--- src/rtl/hazard_check.sv ---
// Read-after-write hazard checker between decode and register-read.
// Optional HAZARD_STALL_COUNT_EN adds a saturating stall-cycle counter.
module hazard_check #(
    parameter int LATENCY = 3
) (
    input  logic        clock_i,
    input  logic        reset_i,
    input  logic        flushBack_i,
    input  logic        enable_i,
    input  logic [6:0]  opcode_i,
    input  logic [1:0]  functionType_i,
    input  logic [4:0]  primOperand_i,
    input  logic [15:0] secOperand_i,
    input  logic        pRead_i,
    input  logic        pWrite_i,
    input  logic        sRead_i,
    output logic        stall_o,
    output logic        enable_o,
    output logic [6:0]  opcode_o,
    output logic [1:0]  functionType_o,
    output logic [4:0]  primOperand_o,
    output logic [15:0] secOperand_o,
    output logic        pRead_o,
    output logic        pWrite_o,
    output logic        sRead_o,
`ifdef HAZARD_STALL_COUNT_EN
    output logic [15:0] stallCount_o,
`endif
    output logic        overflow_o
);

    localparam int WIN = LATENCY - 1;

    typedef enum logic {
        PASS,
        HOLD
    } state_t;

    typedef struct packed {
        logic [6:0]  opcode;
        logic [1:0]  ftype;
        logic [4:0]  prim;
        logic [15:0] sec;
        logic        pread;
        logic        pwrite;
        logic        sread;
    } instr_t;

    state_t              state_q, state_d;
    instr_t              hold_q, hold_d;
    instr_t              out_q, out_d;
    instr_t              in_instr, cand;
    logic                enable_q, enable_d;
    logic                overflow_q, overflow_d;
    logic [WIN-1:0]      win_valid_q, win_valid_d;
    logic [WIN-1:0][4:0] win_dest_q, win_dest_d;
    logic                cand_valid, hazard, issue;

    assign in_instr = {opcode_i, functionType_i, primOperand_i,
                       secOperand_i, pRead_i, pWrite_i, sRead_i};

    // A held instruction always outranks the input port.
    always_comb begin
        cand_valid = (state_q == HOLD) || enable_i;
        cand       = (state_q == HOLD) ? hold_q : in_instr;
        hazard     = 1'b0;
        for (int i = 0; i < WIN; i++) begin
            if (win_valid_q[i] &&
                ((cand.pread && cand.prim == win_dest_q[i]) ||
                 (cand.sread && cand.sec[4:0] == win_dest_q[i]))) begin
                hazard = 1'b1;
            end
        end
        issue = cand_valid && !hazard;
    end

    always_comb begin
        state_d    = state_q;
        hold_d     = hold_q;
        out_d      = out_q;
        enable_d   = 1'b0;
        overflow_d = overflow_q;

        for (int i = WIN - 1; i > 0; i--) begin
            win_valid_d[i] = win_valid_q[i-1];
            win_dest_d[i]  = win_dest_q[i-1];
        end
        win_valid_d[0] = issue && cand.pwrite;
        win_dest_d[0]  = cand.prim;

        unique case (state_q)
            PASS: begin
                if (issue) begin
                    out_d    = cand;
                    enable_d = 1'b1;
                end else if (cand_valid) begin
                    hold_d  = cand;
                    state_d = HOLD;
                end
            end
            HOLD: begin
                if (enable_i) begin
                    overflow_d = 1'b1;
                end
                if (issue) begin
                    out_d    = cand;
                    enable_d = 1'b1;
                    state_d  = PASS;
                end
            end
            default: state_d = PASS;
        endcase

        if (flushBack_i) begin
            state_d     = PASS;
            hold_d      = '0;
            out_d       = out_q;
            enable_d    = 1'b0;
            overflow_d  = overflow_q;
            win_valid_d = '0;
        end
    end

    always_ff @(posedge clock_i) begin
        if (reset_i) begin
            state_q     <= PASS;
            hold_q      <= '0;
            out_q       <= '0;
            enable_q    <= 1'b0;
            overflow_q  <= 1'b0;
            win_valid_q <= '0;
            win_dest_q  <= '0;
        end else begin
            state_q     <= state_d;
            hold_q      <= hold_d;
            out_q       <= out_d;
            enable_q    <= enable_d;
            overflow_q  <= overflow_d;
            win_valid_q <= win_valid_d;
            win_dest_q  <= win_dest_d;
        end
    end

    assign stall_o        = (state_q == HOLD);
    assign enable_o       = enable_q;
    assign overflow_o     = overflow_q;
    assign opcode_o       = out_q.opcode;
    assign functionType_o = out_q.ftype;
    assign primOperand_o  = out_q.prim;
    assign secOperand_o   = out_q.sec;
    assign pRead_o        = out_q.pread;
    assign pWrite_o       = out_q.pwrite;
    assign sRead_o        = out_q.sread;

`ifdef HAZARD_STALL_COUNT_EN
    logic [15:0] stall_cnt_q, stall_cnt_d;

    always_comb begin
        stall_cnt_d = stall_cnt_q;
        if (state_q == HOLD && stall_cnt_q != 16'hFFFF) begin
            stall_cnt_d = stall_cnt_q + 16'd1;
        end
    end

    always_ff @(posedge clock_i) begin
        if (reset_i) begin
            stall_cnt_q <= '0;
        end else begin
            stall_cnt_q <= stall_cnt_d;
        end
    end

    assign stallCount_o = stall_cnt_q;
`endif

endmodule

--- config.mk ---
export PLATFORM = ihp-sg13g2
export DESIGN_NAME = hazard_check
export DESIGN_NICKNAME = d
export VERILOG_FILES = /design/src/rtl/hazard_check.sv
export SDC_FILE = /design/constraint.sdc
export NUM_CORES = 1
export LEC_CHECK = 0
export BUFFER_PORTS_ARGS = -buffer_cell sg13g2_buf_1
export CAP_MARGIN = 20
export CORE_MARGIN = 25
export CORE_UTILIZATION = 57
export DETAILED_ROUTE_END_ITERATION = 10
export GPL_ROUTABILITY_DRIVEN = 0
export PLACE_DENSITY = 0.81
export SYNTH_ARGS = -nofsm -noshare
export SYNTH_HDL_FRONTEND = slang
export SYNTH_SLANG_ARGS = --single-unit
export TNS_END_PERCENT = 5
--- constraint.sdc ---
create_clock -name clock_i -period 2 [get_ports clock_i]
set_input_delay 0.2 -clock clock_i [delete_from_list [all_inputs] [get_ports clock_i]]
set_output_delay 0.2 -clock clock_i [all_outputs]
set_load 0.005 [all_outputs]
### Word level (Yosys, flattened, before mapping)

Cells that the tools add are included.
W data, S select, Z words.

* flip-flop bits (word level): 81
* bits of input ports: 37
* output and inout bits: 36
* logic and storage cells: 52

* eq/ne operators: 4
* muxes and demuxes: 9
* bitwise gates (word level): 3
* reductions and logical operators: 16

Operators by type and width (number)
* $mux W33: 2
* $eq A5 B5 Y1: 4
* $logic_and A1 B1 Y1: 8
* $mux W1: 6
* $reduce_and A3 Y1: 2
* $logic_or A1 B1 Y1: 3
* $not A1 Y1: 3
* $pmux W1 S2: 1
* $reduce_and A2 Y1: 1
* $reduce_or A2 Y1: 1
* $logic_not A1 Y1: 1

### Longest topological paths before layout

Gate-level depths: netlist (run 1).

* depth in word-level cells: 11
* depth in mapped cells: 10
* mapped depth without buffers: 6

### Worst setup path after synthesis (run 1)

No wires, ideal clock.

* kind: flip-flop to flip-flop
* start: reg state_q (netlist: stall_o)
* end: reg hold_q[21] (netlist name)
* library setup time: 0.122 ns
* data arrival time: 1.319 ns
* data required time: 1.878 ns
* setup slack: 0.559 ns
* stages on the path, launching flop included: 11
* path buffers: 4
* clock period less this slack: 1.441 ns
* path through: dfrbpq_1 > buf_16 > buf_16 > mux2_1 > xor2_1 > nor4_2 > a22oi_1 > a21oi_2 > buf_8 > buf_8 > mux2_1

* word-level cells in the longest chain between the ends: 11
* elaborated cells between the ends (all ways): 21
* those cells by class: eq/ne: 4; mux: 3; bitwise: 2; reduce/logical: 12

RTL lines
* from (decl): RTL line 49 `state_t state_q, state_d;`
* from (signal assigned): RTL line 134 `state_q <= state_d;`
* $mux W33: RTL line 65 `cand = (state_q == HOLD) ? hold_q : in_instr;`
* $eq A5 B5 Y1 (on tied branches): RTL line 69, 70
* $logic_and A1 B1 Y1 (on tied branches): RTL line 69, 70
* $logic_or A1 B1 Y1: RTL line 69 `((cand.pread && cand.prim == win_dest_q[i]) ||`
* $logic_and A1 B1 Y1: RTL line 68 `if (win_valid_q[i] &&`
* $mux W1 (2 in series): RTL line 68
* $logic_not A1 Y1: RTL line 74 `issue = cand_valid && !hazard;`
* $logic_and A1 B1 Y1: RTL line 74
* $not A1 Y1 (no line)
* $reduce_and A3 Y1 (no line)
* to (signal assigned): RTL line 135 `hold_q <= hold_d;`
* to (decl): RTL line 50 `instr_t hold_q, hold_d;`

Parallel ways exist; a longest one is shown, timed or not.
A chain may end at the register's enable or synchronous reset.

### Worst setup path after layout (run 1)

* start: reg state_q (netlist: stall_o)
* end: reg hold_q[9] (netlist name)

The elaborated chain is that of the path after synthesis.

==> key figures, run 1 <==
Drt
  • Drt first pass iters: 4
  • Vias: 3214
  • Routed Wire Length: 14.2 mm
  • Final ANT Viol Nets: 0
  • Routed WL per cell: 22.6 microns
  • # DRC: 0
  • Vias per cell: 5.11
  • Initial drt markers: 185

Layout
  • Layout Cell Area excl Fill: 9590 sq um
  • Register area: 3970 sq um
  • Multi-input logic area: 3640 sq um
  • Most common cell after layout, fill and taps aside: buf_1
  • # fillers: 681
  • Share of layout cells above drive strength 1: 4.61%
  • P&R area growth vs syn: 18.1%
  • Layout Cells excl Fill: 629
  • Final Net Count: 653
  • Commonest non-fill, non-tap cells in the layout: 107 x buf_1, 81 x dfrbpq_1, 81 x tiehi, 76 x mux2_1, 69 x and2_1
  • Final core utilization: 69.0%
  • N_diodes: 0

Clock tree
  • CTS tree: done
  • # hold bufs at CTS: 0
  • Root Driver: buf_4
  • Reg clk slew, reported paths: 0.04 ns
  • Skew-Pair Late Insertion Delay: 0.34 ns
  • Clock Sinks: 81
  • TritonCTS Buffers: 17
  • Clock buffer depth: 2
  • Post-CTS Repair Setup Buffers: 0
  • H-tree levels: 4

STA
  • Setup ws final: 0.141 ns
  • Fin crit share: 93.0%
  • RSZ-0062 raised after global routing: no
  • Final setup vio count: 0
  • Relative slew slack: 87.3%
  • Worst slew pin tran: 0.319 ns
  • Fin crit period: 1.86 ns
  • Hold Slack: 0.130 ns
  • Maximum operating frequency: 0.538 GHz
  • Max-fanout violation count: 1
  • Sum Neg Setup Slack: 0 ns
  • Fin. Hold Viols: 0
  • Worst Clk Skew: 0.00431 ns
  • Max-slew violation count: 0

Floorplan
  • IO Pins: 73
  • Rows: 31
  • N_taps: 0
  • Initial Util: 58.4%
  • Die Y-Extent: 169 microns
  • Die area: 28700 sq um
  • Die width: 169 microns
  • Core ar.: 13900 sq um

Worst setup path
  • Reg-to-Reg Start: stall_o
  • Worst R2R Setup Slack: 0.14 ns
  • Startpoint types: register
  • Worst Path Max Fanout: 8
  • CP arrival: 2.08 ns
  • CP Capture Type: register
  • Reg2Reg Depth: 9
  • Worst Path Required: 2.22 ns
  • Critical path class: reg2reg
  • Reg2reg end: hold_q[9]

Power
  • Pwr per Cell Area: 371 nW/um^2
  • Maximum VDD drop: 6.43 mV
  • Leak: 319 nW
  • Final Total Pwr: 3.55 mW

Synth
  • Sequential share of the synthesized area: 48.9%
  • Syn Area/Cell: 18.8 sq um
  • FF+latch count, synth: 81
  • Ys Warns: 1
  • Post-synth cell types: 23
  • Cell area after synthesis: 8120 sq um
  • Ys flop type: dfrbpq_1
  • Cells after Synth: 431

Min path
  • Hold Path Sink: hold_q[13]
  • Min-Delay Path Class: in2reg
  • Hold path cells: 3
  • Min-Delay Startpoint: secOperand_i[10]

Global routing
  • Initial antenna violation count: 0
  • Vias in the first global route: 3458
  • Largest net degree at the start of global routing: 17
  • First-pass GRT wire length: 22.5 mm
  • All-Layer GR Usage: 7.04%
  • GRT overflow: 0

Placement
  • Hpwl dp: 11.6 mm
  • Placed cells: 597
  • Dpl cell area: 9100 sq um
  • I/O Buffers: 72
  • Setup slack at placement: 0.0188 ns

Status
  • Violated checks: max-fanout violations
  • Status: finished, violations left

Job
  • Max_cap viols: 0
## where the power goes
group          switching (mW)  total (mW)  internal, mW
Combinational           0.116       0.227         0.111
Clock                   0.442        1.07         0.626
Sequential             0.0164        2.26          2.24
## layout make-up
cell class | instances | share of cell area [%]
sequential | 81 | 41.4
multi-input combinational | 317 | 38.0
timing repair buffer | 117 | 9.50
clock buffer | 17 | 4.09
clock inverter | 15 | 0.852
inverter | 1 | 0.0568
tie | 81 | 6.13
## routing by layer
metal | wire [microns] | global-route usage [%]
Metal5 | 24 | 0
Metal4 | 267 | 0.252
Metal3 | 6120 | 10.6
Metal2 | 7830 | 18.2
## cells by family after synthesis
logic type	Yosys count	share of synthesized area, %
multiplexers	76	17.0
AND/OR/NAND/NOR	194	21.2
AO/OA/AOI/OAI	29	3.40
other	1	0.0894
XOR/XNOR	18	3.22
flip-flops	81	48.9
buffers and inverters	32	6.19
## worst max-delay path by stage
stage | startpoint | end | slack [ns] | depth (start not counted)
CTS | stall_o | pWrite_o | 0.01 | 9
global placement | stall_o | opcode_o[2] | 0.12 | 9
floorplan | stall_o | hold_q[21] | 0.56 | 10
detailed placement | stall_o | pWrite_o | 0.02 | 9
finish | stall_o | hold_q[9] | 0.14 | 9
global route | stall_o | opcode_o[2] | 0.003 | 9
## synthesized netlist by cell type (all sizes together), types with 2 or more instances
cell type / n / share of area, %
a21oi: 25 / 2.9
nor2b: 53 / 5.9
a22oi: 4 / 0.53
nand2b: 28 / 3.1
buf: 31 / 6.1
and3: 2 / 0.31
nand2: 21 / 1.9
xor2: 16 / 2.9
xnor2: 2 / 0.36
nor2: 13 / 1.2
nor3: 2 / 0.22
mux2: 76 / 17
and2: 69 / 7.7
dfrbpq: 81 / 49
nor4: 4 / 0.67
## state kept, by name, summed over array words and instances (netlist names), 2 cells and up
signal	flops
functionType_o	2
win_dest_q	5
opcode_o	7
secOperand_o	16
hold_q	33
primOperand_o	5
win_dest_d	5
win_valid_q	2
## critical path, cell delays in order (launching register included)
cell	delay, ns
dfrbpq_1	0.25
buf_2	0.16
mux2_1	0.23
xor2_1	0.13
nor4_2	0.16
a22oi_1	0.19
a21oi_2	0.22
buf_8	0.15
buf_8	0.09
mux2_1	0.16
## timing repair
item                                    in CTS  in global routing
resized for setup                            0                  4
endpoints found under the hold margin        0                  0
endpoints found under the setup margin       0                 50
Power figures use the tool's default switching activity.
==> run 2, diff against run 1 <==
CORE_UTILIZATION = 62   (was 57)
HOLD_SLACK_MARGIN = 0.08   (was default)
PLACE_DENSITY = 0.88   (was 0.81)
clock period = 2.2 ns   (was 2 ns; I/O delays follow)
==> run 2 against run 1 <==
The flow still finishes with violations (max-fanout violations); non-clock buffer count is 4 lower; final cell count is 0.64% lower; combinational power is 8% lower; core utilization is 7.6 points higher; via count is 2.0% higher; die area is 5.7% lower; setup slack better by 0.17 ns; critical path depth is 1 lower; clock skew hardly changed; sequential share of layout area is 0.17 points higher; critical path type unchanged.
==> key figures, run 2 (synthesized netlist as in run 1, its figures left out) <==
Status
  • Status: finished, violations left
  • Violated checks: max-fanout violations

STA
  • Max-slew violation count: 0
  • RSZ-0062 raised after global routing: no
  • Sum Neg Setup Slack: 0 ns
  • Max-fanout violation count: 1
  • Fin. Hold Viols: 0
  • Setup ws final: 0.316 ns
  • Maximum operating frequency: 0.531 GHz
  • Final setup vio count: 0
  • Fin crit share: 85.6%
  • Relative slew slack: 88.9%
  • Worst slew pin tran: 0.278 ns
  • Fin crit period: 1.88 ns
  • Worst Clk Skew: 0.00473 ns

Floorplan
  • Die width: 164 microns
  • Initial Util: 65.1%
  • Die area: 27000 sq um
  • Core ar.: 12500 sq um
  • N_taps: 0
  • IO Pins: 73
  • Rows: 29
  • Die Y-Extent: 164 microns

Layout
  • # fillers: 522
  • N_diodes: 0
  • Commonest non-fill, non-tap cells in the layout: 106 x buf_1, 81 x dfrbpq_1, 81 x tiehi, 76 x mux2_1, 69 x and2_1
  • Largest register FFs: 33
  • Final Net Count: 649
  • P&R area growth vs syn: 17.6%
  • Reg with most FFs: hold_q
  • Most common cell after layout, fill and taps aside: buf_1
  • Share of layout cells above drive strength 1: 4.16%

Worst setup path
  • Worst Path Max Fanout: 7
  • Reg2Reg Depth: 8
  • Critical path class: reg2reg
  • Reg-to-Reg Start: stall_o
  • Startpoint types: register
  • Worst Path Required: 2.42 ns
  • Reg2reg end: hold_q[25]
  • CP top delay family: multiplexers
  • Max incr delay on CP: 0.24 ns
  • CP arrival: 2.10 ns
  • Worst Path Buf+Inv: 2
  • CP Cell Sequence: buf_1 -> mux2_1 -> xor2_1 -> nor4_1 -> a22oi_1 -> a21oi_2 -> buf_1 -> mux2_1
  • Worst R2R Setup Slack: 0.32 ns
  • Slowest-stage cell, CP: mux2_1
  • CP Capture Type: register
  • Critical path launch point: stall_o

Power
  • Leak: 241 nW
  • Switch Pwr: 0.523 mW
  • Clk pwr share: 30.0%
  • Gate power share: 6.5%
  • Maximum VDD drop: 4.81 mV
  • Internal: 2.71 mW
  • Pwr per Cell Area: 338 nW/um^2
  • Switching power share of the total: 16.2%
  • Sequential power share: 63.5%

Clock tree
  • # hold bufs at CTS: 0
  • Skew-Pair Late Insertion Delay: 0.33 ns
  • Root Driver: buf_4
  • TritonCTS Buffers: 17
  • H-tree levels: 4
  • Clock Sinks: 81
  • Clock buffer depth: 2
  • CTS resizes: 0
  • CTS tree: done
  • Post-CTS Repair Setup Buffers: 0
  • Reg clk slew, reported paths: 0.04 ns

Drt
  • Initial drt markers: 218
  • Drt first pass iters: 4
  • Vias per cell: 5.25
  • Final ANT Viol Nets: 0
  • Routed Wire Length: 14.5 mm
  • Routed WL per cell: 23.2 microns
  • Vias: 3279
  • # DRC: 0

Min path
  • Min-Delay Path Class: in2reg
  • Hold Path Sink: hold_q[27]
  • Hold path cells: 3
  • Min-Delay Startpoint: opcode_i[1]

Global routing
  • GRT overflow: 0
  • First-pass GRT wire length: 22.7 mm
  • Initial antenna violation count: 0
  • Vias in the first global route: 3434
  • Largest net degree at the start of global routing: 17
  • All-Layer GR Usage: 7.55%

Placement
  • Hpwl dp: 11.6 mm
  • Setup slack at placement: 0.325 ns
  • I/O Buffers: 72

Job
  • Max_cap viols: 0
run 2: cell count changes in the layout (fill, tap and decap cells not counted):
cell | previous run | this run
buf_1 | 107 | 106
buf_8 | 19 | 18
buf_4 | 1 | 3
buf_2 | 7 | 3
run 2: routing by layer:
metal   wire, microns  track usage, %  share of wire, %
Metal5              0               0                 0
Metal4            437           0.272               3.0
Metal3           5930            11.3                41
Metal2           8100            19.6                56
run 2: worst min-delay path, cell delays in order:
cell,delay (ns)
buf_1,0.06
and2_1,0.07
mux2_1,0.10
run 2: worst max-delay path by stage:
stage | end | slack (ns) | cells after the start
2_1_floorplan | hold_q[21] | 0.76 | 10
3_3_place_gp | hold_q[3] | 0.40 | 8
3_5_place_dp | hold_q[25] | 0.33 | 8
4_1_cts | hold_q[3] | 0.31 | 8
5_1_grt | hold_q[25] | 0.17 | 8
6_report | hold_q[25] | 0.32 | 8
run 2: power by group through the flow:
| stage | Clock, mW | Combinational, mW | Sequential [mW] |
|---|---|---|---|
| floorplan | 0 | 0.151 | 2.07 |
| detailed placement | 0 | 0.207 | 2.07 |
| global route | 1.05 | 0.234 | 2.05 |
| global placement | 0 | 0.201 | 2.07 |
| finish | 0.969 | 0.209 | 2.05 |
| CTS | 0.985 | 0.208 | 2.05 |
run 2: per-stage QoR:
| step | cell area [sq um] | power, mW | instances | hold WS [ns] | util, % |
|---|---|---|---|---|---|
| 3_5_place_dp | 9070 | 2.28 | 593 | 0.279 | 72.8 |
| 4_1_cts | 9550 | 3.25 | 625 | 0.134 | 76.6 |
| 5_1_grt | 9550 | 3.34 | 625 | 0.126 | 76.6 |
| 3_3_place_gp | 9070 | 2.27 | 593 | 0.273 | 72.8 |
| 6_report | 9550 | 3.23 | 625 | 0.149 | 76.6 |
| 2_1_floorplan | 8700 | 2.22 | 511 | 0.263 | - |
run 2: final cells by class:
class / instances / area [sq um] / area share (%)
clock buffer: 17 / 392 / 4.10
clock inverter: 15 / 81.6 / 0.855
inverter: 1 / 5.44 / 0.0570
multi-input combinational: 317 / 3640 / 38.1
sequential: 81 / 3970 / 41.6
tie: 81 / 588 / 6.16
timing repair buffer: 113 / 873 / 9.14
==> run 3, diff against run 2 <==
BUFFER_PORTS_ARGS = default   (was -buffer_cell sg13g2_buf_1)
CORE_UTILIZATION = 65   (was 62)
DONT_BUFFER_PORTS = 1   (was default)
PLACE_DENSITY = 0.85   (was 0.88)
==> run 3 against run 2 <==
The flow still finishes with violations (max-fanout violations); wire length up 11%; final cell count shrank 5.6%; setup slack worse by 0.17 ns; critical path type unchanged; via count up 0.15%; critical path depth grew 1.
==> key figures, run 3 (synthesized netlist as in run 1, its figures left out) <==
Status
  • Status: finished, violations left
  • Violated checks: max-fanout violations

Floorplan
  • Rows: 29
  • Initial Util: 66.8%
  • IO Pins: 73
  • Core ar.: 12200 sq um
  • N_taps: 0
  • Die area: 26200 sq um
  • Die width: 162 microns
  • Die Y-Extent: 162 microns

Worst setup path
  • Critical path class: reg2reg
  • Reg-to-Reg Start: stall_o
  • CP arrival: 2.26 ns
  • Startpoint types: register
  • CP Capture Type: register
  • Worst Path Required: 2.41 ns
  • Critical path launch point: stall_o
  • Worst Path Max Fanout: 8

Global routing
  • Initial antenna violation count: 0
  • GRT overflow: 0
  • All-Layer GR Usage: 8.17%
  • First-pass GRT wire length: 23.6 mm
  • Vias in the first global route: 3247
  • Largest net degree at the start of global routing: 38

Drt
  • # DRC: 0
  • Vias per cell: 5.57
  • Detail Route Metal3 WL: 6.61 mm
  • Routed Wire Length: 16.1 mm
  • Metal2 WL: 8.82 mm
  • Drt first pass iters: 4
  • Metal4 routed WL: 653 microns
  • Vias: 3284
  • Final ANT Viol Nets: 0
  • Routed WL per cell: 27.3 microns
  • Initial drt markers: 302

Power
  • Final Total Pwr: 3.25 mW
  • Internal: 2.72 mW
  • Switching power share of the total: 16.1%
  • Maximum VDD drop: 7.82 mV
  • Switch Pwr: 0.522 mW
  • Leak: 226 nW
  • Sequential power share: 63.4%
  • Gate power share: 6.6%
  • Pwr per Cell Area: 338 nW/um^2
  • Clk pwr share: 30.0%

Clock tree
  • Clock buffer depth: 2
  • Root Driver: buf_4
  • Post-CTS Repair Setup Buffers: 0
  • TritonCTS Buffers: 17
  • Reg clk slew, reported paths: 0.04 ns
  • CTS tree: done
  • Skew-Pair Late Insertion Delay: 0.33 ns
  • Clock Sinks: 81
  • H-tree levels: 4

Placement
  • Dpl cell area: 8440 sq um
  • Hpwl dp: 11.0 mm
  • I/O Buffers: 0

STA
  • Fin. Hold Viols: 0
  • Max-slew violation count: 0
  • Hold Slack: 0.111 ns
  • Sum Neg Setup Slack: 0 ns
  • Relative slew slack: 88.1%
  • Max-fanout violation count: 1
  • Fin crit share: 93.3%
  • Maximum operating frequency: 0.487 GHz
  • Fin crit period: 2.05 ns
  • Final setup vio count: 0
  • Worst slew pin tran: 0.298 ns
  • Worst Clk Skew: 0.00328 ns
  • RSZ-0062 raised after global routing: no

Layout
  • Largest register FFs: 33
  • Reg with most FFs: hold_q
  • Register area: 3970 sq um
  • # fillers: 479
  • Share of layout cells above drive strength 1: 4.41%
  • Final Net Count: 614
  • N_diodes: 0
  • Commonest non-fill, non-tap cells in the layout: 81 x dfrbpq_1, 81 x tiehi, 76 x mux2_1, 69 x and2_1, 53 x nor2b_1
  • Multi-input logic area: 3640 sq um
  • P&R area growth vs syn: 18.3%
  • Layout Cell Area excl Fill: 9600 sq um

Min path
  • Min-Delay Startpoint: primOperand_i[4]
  • Min-Delay Path Class: in2reg

Job
  • Max_cap viols: 0
==> run 3: cell count changes in the layout (fill, tap and decap cells not counted) <==
cell           before  now
dlygate4sd3_1       0   37
buf_2               3    6
buf_8              18   17
buf_4               3    1
buf_1             106   34
==> run 3: power by group through the flow <==
| stage | logic, mW | registers [mW] | clock network (mW) |
|---|---|---|---|
| floorplan | 0.151 | 2.07 | 0 |
| global placement | 0.143 | 2.08 | 0 |
| detailed placement | 0.148 | 2.08 | 0 |
| CTS | 0.198 | 2.06 | 0.988 |
| global route | 0.235 | 2.06 | 1.06 |
| finish | 0.215 | 2.06 | 0.972 |
==> run 3: final timing paths <==
kind | slack [ns] | cells after the start | end
max | 0.15 | 9 | hold_q[31]
min reg2reg | 0.31 | 2 | overflow_o
min | 0.11 | 3 | win_dest_d[9]
max reg2reg | 0.15 | 9 | hold_q[31]
==> run 3: routing by layer <==
metal,vias to the layer above,share of wire (%),track usage [%]
Metal5,-,0,0
Metal4,0,4.1,0.208
Metal3,98,41,11.7
Metal2,1490,55,22.0
Metal1,1696,-,-
==> run 3: per-stage QoR <==
| step | setup WS, ns | std cells | utilization, % |
|---|---|---|---|
| final | 0.148 | 590 | 79.0 |
| after floorplan | 0.759 | 511 | - |
| after CTS | 0.197 | 572 | 77.5 |
| after detailed placement | 0.205 | 509 | 69.4 |
| after global routing | 0.0153 | 590 | 79.0 |
| after global placement | 0.299 | 509 | 69.4 |
==> run 3: layout make-up <==
class,instances,share of cell area [%]
Sequential cell,81,41.3
Clock inverter,15,0.850
Clock buffer,17,4.08
Tie cell,81,6.12
Inverter,1,0.0567
Timing Repair Buffer,78,9.67
Multi-Input combinational cell,317,37.9
==> run 3: critical path: stages, from the launching register on <==
cell      delay, ns
dfrbpq_1       0.32
buf_1          0.23
mux2_1         0.24
xor2_1         0.12
nor4_1         0.17
a22oi_1        0.14
a21oi_2        0.19
buf_8          0.14
buf_2          0.15
mux2_1         0.21
==> run 3: timing repair <==
action	4_1_cts	5_1_grt
hold buffers	31	6
hold endpoints to repair	53	6
resized for setup	0	0
